### src/rtl/arm_pipe_pkg.sv
// Shared types for the 5-stage ARM pipeline controller: forwarding selects,
// data-memory wait states and the default register-address width.
package arm_pipe_pkg;

  localparam int RA_W_DEF = 4;

  typedef enum logic [1:0] {
    FWD_REG = 2'd0,
    FWD_MEM = 2'd1,
    FWD_WB  = 2'd2
  } fwd_sel_e;

  typedef enum logic [1:0] {
    IDLE = 2'd0,
    WAIT = 2'd1,
    DONE = 2'd2
  } mem_state_e;

endpackage

### src/rtl/mem_wait_fsm.sv
// Data-memory wait sequencer: stalls the whole pipe for MEM_WAIT cycles per
// access, then spends one DONE cycle so the same access cannot re-trigger.
module mem_wait_fsm
  import arm_pipe_pkg::*;
#(
  parameter int MEM_WAIT = 4
) (
  input  logic clk,
  input  logic rst,
  input  logic mem_req,
  output logic stall
);

  localparam int CW = (MEM_WAIT > 1) ? $clog2(MEM_WAIT) : 1;
  localparam logic [CW-1:0] CNT_LOAD = (MEM_WAIT > 0) ? CW'(MEM_WAIT - 1) : '0;
  localparam logic [1:0] S_IDLE = IDLE;
  localparam logic [1:0] S_WAIT = WAIT;
  localparam logic [1:0] S_DONE = DONE;

  logic [1:0]    state_r;
  logic [1:0]    state_nxt_s;
  logic [CW-1:0] cnt_r;
  logic [CW-1:0] cnt_nxt_s;
  logic          stall_s;

  // Next-state, wait-counter and stall decode
  always_comb begin
    state_nxt_s = state_r;
    cnt_nxt_s   = cnt_r;
    stall_s     = 1'b0;
    case (state_r)
      S_IDLE: begin
        if (mem_req && (MEM_WAIT > 0)) begin
          stall_s     = 1'b1;
          state_nxt_s = S_WAIT;
          cnt_nxt_s   = CNT_LOAD;
        end else begin
          state_nxt_s = S_IDLE;
        end
      end
      S_WAIT: begin
        if (cnt_r != '0) begin
          stall_s   = 1'b1;
          cnt_nxt_s = cnt_r - CW'(1);
        end else begin
          state_nxt_s = S_DONE;
        end
      end
      S_DONE: begin
        state_nxt_s = S_IDLE;
      end
      default: begin
        state_nxt_s = S_IDLE;
        cnt_nxt_s   = '0;
      end
    endcase
  end

  // State and counter registers; reset aborts any access in flight
  always_ff @(posedge clk) begin
    if (rst) begin
      state_r <= S_IDLE;
      cnt_r   <= '0;
    end else begin
      state_r <= state_nxt_s;
      cnt_r   <= cnt_nxt_s;
    end
  end

  assign stall = stall_s;

endmodule

### src/rtl/arm_pipe_ctrl.sv
// Pipeline controller for the 5-stage ARM core: freeze/flush/bubble, memory
// stall, EXE operand forwarding selects and saturating stall/flush counters.
module arm_pipe_ctrl
  import arm_pipe_pkg::*;
#(
  parameter int RA_W     = RA_W_DEF,
  parameter int FWD_EN   = 1,
  parameter int MEM_WAIT = 4,
  parameter int CNT_W    = 16
) (
  input  logic             clk,
  input  logic             rst,
  input  logic [RA_W-1:0]  id_src1,
  input  logic [RA_W-1:0]  id_src2,
  input  logic             id_two_src,
  input  logic             id_src1_vld,
  input  logic [RA_W-1:0]  exe_dest,
  input  logic             exe_wb_en,
  input  logic             exe_mem_r_en,
  input  logic [RA_W-1:0]  mem_dest,
  input  logic             mem_wb_en,
  input  logic             mem_req,
  input  logic [RA_W-1:0]  wb_dest,
  input  logic             wb_en,
  input  logic             branch_taken,
  output logic             freeze_front,
  output logic             flush,
  output logic             bubble,
  output logic             stall_all,
  output logic [1:0]       fwd_sel1,
  output logic [1:0]       fwd_sel2,
  output logic [CNT_W-1:0] cnt_stall,
  output logic [CNT_W-1:0] cnt_flush
);

  function automatic logic src_match(input logic [RA_W-1:0] s1, input logic v1,
                                     input logic [RA_W-1:0] s2, input logic v2,
                                     input logic [RA_W-1:0] dest);
    return (v1 && (s1 == dest)) || (v2 && (s2 == dest));
  endfunction

  // The MEM stage holds the younger result, so it wins over WB
  function automatic fwd_sel_e fwd_pick(input logic [RA_W-1:0] src, input logic vld);
    if (vld && mem_wb_en && (src == mem_dest)) begin
      return FWD_MEM;
    end else if (vld && wb_en && (src == wb_dest)) begin
      return FWD_WB;
    end else begin
      return FWD_REG;
    end
  endfunction

  logic            stall_s;
  logic            exe_hit_s;
  logic            mem_hit_s;
  logic            hz_s;
  logic            flush_s;
  logic            bubble_s;
  fwd_sel_e        fwd1_s;
  fwd_sel_e        fwd2_s;
  logic [RA_W-1:0] exe_src1_r;
  logic [RA_W-1:0] exe_src2_r;
  logic            exe_src1_vld_r;
  logic            exe_src2_vld_r;
  logic [CNT_W-1:0] cnt_stall_r;
  logic [CNT_W-1:0] cnt_flush_r;

  mem_wait_fsm #(.MEM_WAIT(MEM_WAIT)) u_mem_wait_fsm (
    .clk     (clk),
    .rst     (rst),
    .mem_req (mem_req),
    .stall   (stall_s)
  );

  // RAW hazard against EXE (and MEM when nothing is forwarded)
  always_comb begin
    exe_hit_s = src_match(id_src1, id_src1_vld, id_src2, id_two_src, exe_dest) && exe_wb_en;
    mem_hit_s = src_match(id_src1, id_src1_vld, id_src2, id_two_src, mem_dest) && mem_wb_en;
    if (FWD_EN != 0) begin
      hz_s = exe_hit_s && exe_mem_r_en;
    end else begin
      hz_s = exe_hit_s || mem_hit_s;
    end
  end

  // Priority: memory stall over taken branch over data hazard
  always_comb begin
    flush_s  = 1'b0;
    bubble_s = 1'b0;
    if (stall_s) begin
      flush_s  = 1'b0;
      bubble_s = 1'b0;
    end else if (branch_taken) begin
      flush_s  = 1'b1;
    end else if (hz_s) begin
      bubble_s = 1'b1;
    end else begin
      bubble_s = 1'b0;
    end
  end

  // Shadow of the ID_Reg source fields, i.e. the operands now in EXE
  always_ff @(posedge clk) begin
    if (rst) begin
      exe_src1_r     <= '0;
      exe_src2_r     <= '0;
      exe_src1_vld_r <= 1'b0;
      exe_src2_vld_r <= 1'b0;
    end else if (stall_s) begin
      exe_src1_r     <= exe_src1_r;
      exe_src2_r     <= exe_src2_r;
      exe_src1_vld_r <= exe_src1_vld_r;
      exe_src2_vld_r <= exe_src2_vld_r;
    end else if (flush_s || bubble_s) begin
      exe_src1_r     <= '0;
      exe_src2_r     <= '0;
      exe_src1_vld_r <= 1'b0;
      exe_src2_vld_r <= 1'b0;
    end else begin
      exe_src1_r     <= id_src1;
      exe_src2_r     <= id_src2;
      exe_src1_vld_r <= id_src1_vld;
      exe_src2_vld_r <= id_two_src;
    end
  end

  // EXE operand selects
  always_comb begin
    if (FWD_EN != 0) begin
      fwd1_s = fwd_pick(exe_src1_r, exe_src1_vld_r);
      fwd2_s = fwd_pick(exe_src2_r, exe_src2_vld_r);
    end else begin
      fwd1_s = FWD_REG;
      fwd2_s = FWD_REG;
    end
  end

  // Saturating event counters
  always_ff @(posedge clk) begin
    if (rst) begin
      cnt_stall_r <= '0;
      cnt_flush_r <= '0;
    end else begin
      if ((stall_s || bubble_s) && (cnt_stall_r != '1)) begin
        cnt_stall_r <= cnt_stall_r + CNT_W'(1);
      end else begin
        cnt_stall_r <= cnt_stall_r;
      end
      if (flush_s && (cnt_flush_r != '1)) begin
        cnt_flush_r <= cnt_flush_r + CNT_W'(1);
      end else begin
        cnt_flush_r <= cnt_flush_r;
      end
    end
  end

  assign stall_all    = stall_s;
  assign flush        = flush_s;
  assign bubble       = bubble_s;
  assign freeze_front = bubble_s;
  assign fwd_sel1     = fwd1_s;
  assign fwd_sel2     = fwd2_s;
  assign cnt_stall    = cnt_stall_r;
  assign cnt_flush    = cnt_flush_r;

endmodule

### config.mk
export PLATFORM = ihp-sg13g2
export DESIGN_NAME = arm_pipe_ctrl
export DESIGN_NICKNAME = d
export VERILOG_FILES = /design/src/rtl/arm_pipe_pkg.sv /design/src/rtl/mem_wait_fsm.sv /design/src/rtl/arm_pipe_ctrl.sv
export SDC_FILE = /design/constraint.sdc
export NUM_CORES = 1
export LEC_CHECK = 0
export ABC_CLOCK_PERIOD_IN_PS = 1720
export BUFFER_PORTS_ARGS = -buffer_cell sg13g2_buf_2
export CORE_MARGIN = 35
export CORE_UTILIZATION = 50
export CTS_CLUSTER_DIAMETER = 80
export DETAILED_ROUTE_END_ITERATION = 10
export PLACE_DENSITY = 0.74
export SKIP_LAST_GASP = 1
export SLEW_MARGIN = 5
export SYNTH_ARGS = -nofsm -noshare
export SYNTH_HDL_FRONTEND = slang
export SYNTH_SLANG_ARGS = --single-unit
### constraint.sdc
create_clock -name clk -period 1.72 [get_ports clk]
set_clock_uncertainty 0.2 [all_clocks]
set_input_delay 0.086 -clock clk [delete_from_list [all_inputs] [get_ports clk]]
set_output_delay 0.086 -clock clk [all_outputs]
set_load 0.03 [all_outputs]
==> impl_metrics.yaml <==
floorplanning:
  start_util_pct: 52.6
  row_count: 25
  coreArea_sq_mm: 0.00939
  dieArea_sq_mm: 0.0287
  fp.dieW_um: 169
  taps: 0
  die_h_um: 169
  io_pins: 70
finish:
  final_area_sq_mm: 0.00627
  area_delta_synth_final_pct: 27.0
  fin_nets: 481
  num_antenna_cells: 0
  drive_above_1_share_pct: 19.5
  post-route-util_pct: 66.8
route:
  wl_metal4_um: 94
  postRouteAntennaNets: 0
  remaining_drc_errors: 0
  wire_per_inst_um: 24.9
  routed_via_density: 5.63
  firstDrtPassIters: 4
  metal3_length_um: 5170
  wl_um: 11200
  dr.first_iter.drc_count: 127
  num_vias: 2539
  dr.max_layer_used: "Metal4"
  metal2_length_um: 5960
sta:
  relSlewSlack_pct: 86.3
  tightest_slew_ps: 343
  layout_min_cycle_time_ps: 1630
  drv_slew: 0
  drv_fanout: 0
  timing.final.hold_violations: 0
  finalSetupViolCount: 0
  period_share_pct: 94.9
  final.setup.tns_ps: 0
  rsz0062_at_grt: "no"
  clock.fmax_mhz: 613
yosys:
  synth_cells: 308
  yosysSeqAreaShare_pct: 45.6
  yosysMostFrequentCell: "dfrbpq_1"
  ys_warn_count: 1
  synth_cell_types: 35
  synth-seq-cells: 46
  ys_top_cells_by_count: "dfrbpq_1, o21ai_1, nand3_1"
  synth_area_sq_mm: 0.00494
  synthFlopType: "dfrbpq_1"
  synth_top_area_share_pct: 45.6
  synth.top_cells.by_area: "dfrbpq_1, o21ai_1, nand3_1"
  synth_top_cell_by_area: "dfrbpq_1"
  syn_area_per_cell_sq_um: 16.0
placement:
  place_congestion: 0.542
  dp_hpwl_um: 8980
  portBuffers: 69
  dpl_cell_area_sq_mm: 0.00590
global_routing:
  grt_use_total_pct: 5.17
  antenna_found_initial: 0
  grt_pass1_wl_um: 17000
  grt_max_degree: 9
  grt_remaining_overflow: 0
  grt_pass1_vias: 2629
critical_path:
  r2r_start: "u_mem_wait_fsm.cnt_r[1]"
  crit_end: "cnt_stall[3]"
  cp_max_fo: 8
  endpoint_kind: "flop"
  cp_slowest_cell: "dlygate4sd3_1"
  slowest_delay_ps: 370
  r2r_slack_ps: 100
  cp.arrival_ps: 1550
  r2r_cells: 6
  cp_cell_sequence: "dlygate4sd3_1 > buf_2 > xor2_1 > nor4_2 > a221oi_1 > buf_2 > buf_1 > nor3_1 > mux2_1"
  rr_endpoint: "cnt_flush[7]"
  worstSetupPathType: "in -> reg"
  critical_path_required_ps: 1640
  cp-startpoint: "id_src2[1]"
  critPathLaunchType: "input port"
  critPathMostFrequentCell: "buf_2"
clock_network:
  cts_tree: "built"
  htreeDepth: 3
  clock_sinks: 46
  root_buffer: "buf_4"
  clk_latency_ps: 230
  cts_buffers: 9
  ctsLongestPathBuffers: 2
  clkSlewWorstSetupHoldPaths_ps: 50
power_and_ir_drop:
  ir_drop_mv: 3.56
  p_leak_nw: 225
  power_density_mw_per_mm2: 344
  p_total_mw: 2.16
job:
  drv_cap: 0
worst_hold_path:
  min_path_type: "in -> reg"
run_status:
  status: "complete, no violations"
-- sequential cells by signal, indices dropped and copies added (netlist names) --
signal	cells
cnt_flush	16
cnt_stall	16
exe_src1_r	4
exe_src2_r	4
u_mem_wait_fsm.cnt_r	2
u_mem_wait_fsm.state_r	2
exe_src1_vld_r	1
exe_src2_vld_r	1
-- worst min path at each step --
stage               cells past startpoint                        end  slack (ps)                 startpoint
detailed placement                      1  u_mem_wait_fsm.state_r[1]          80  u_mem_wait_fsm.state_r[1]
global placement                        1  u_mem_wait_fsm.state_r[1]          70  u_mem_wait_fsm.state_r[1]
finish                                  4              cnt_flush[14]          50               branch_taken
global route                            4              cnt_flush[11]          50               branch_taken
CTS                                     4              cnt_flush[14]          40               branch_taken
floorplan                               1             exe_src1_vld_r          10                id_src1_vld
-- metal layers --
layer   vias up  track usage, %
Metal1     1363               -
Metal2     1150            12.5
Metal3       26            8.56
Metal4        0               0
Metal5        -               0
-- power by group --
| group | internal, mW | total (mW) | switching (mW) |
|---|---|---|---|
| logic | 0.0975 | 0.222 | 0.124 |
| clock network | 0.196 | 0.433 | 0.236 |
| registers | 1.48 | 1.50 | 0.0220 |
| total | 1.77 | 2.16 | 0.383 |
-- area by class of cell --
type,count,area [sq um]
Clock inverter,2,10.9
Clock buffer,9,131
Sequential cell,46,2250
Multi-Input combinational cell,227,2450
Fill cell,483,3120
Inverter,22,122
Tie cell,46,334
Timing Repair Buffer,99,967
-- critical path: cells and delay by family --
kind	cells	cell delay, ps
buffers and inverters	4	730
AND/OR/NAND/NOR	2	310
multiplexers	1	180
AO/OA/AOI/OAI	1	140
XOR/XNOR	1	100
-- through the flow --
step                instances  hold slack, ps  setup slack, ps
floorplan                 353            10.2              255
finish                    451            45.3             87.7
CTS                       451            39.4             23.5
detailed placement        427            83.7             53.5
global route              451            53.0             11.2
global placement          427            70.1              110
-- cells in the final DEF (no fill, tap or decap), drive strengths merged --
cell type and count:
o21ai 24, nor2 19, dlygate4sd3 13, or3 9
xnor2 12, and2 17, or4 3, dfrbpq 46
a221oi 3, or2 1, nand2 12, nand3 22
tiehi 46, and3 7, a22oi 3, and4 6
buf 95, nand4 7, nor4 9, inv 24
nand3b 5, a21oi 17, nor2b 6, xor2 13
mux2 5, nand2b 2, nor3 10, a21o 15
-- cell families after synthesis --
kind of cell	count (synthesis)	synth area share [%]
xor gates and xnor gates	25	7.35
DFF	46	45.6
other	1	0.147
and+or+nand+nor	135	27.3
buffers and inverters	34	4.77
AOI/OAI and AO/OA	62	13.0
muxes	5	1.84
-- timing repair --
item                                   4_1_cts  5_1_grt
setup endpoints to repair                    0       12
resized for setup                            0        4
setup buffers                                0        0
hold buffers                                13        0
endpoints found under the hold margin       20        0
Power figures use the tool's default switching activity.
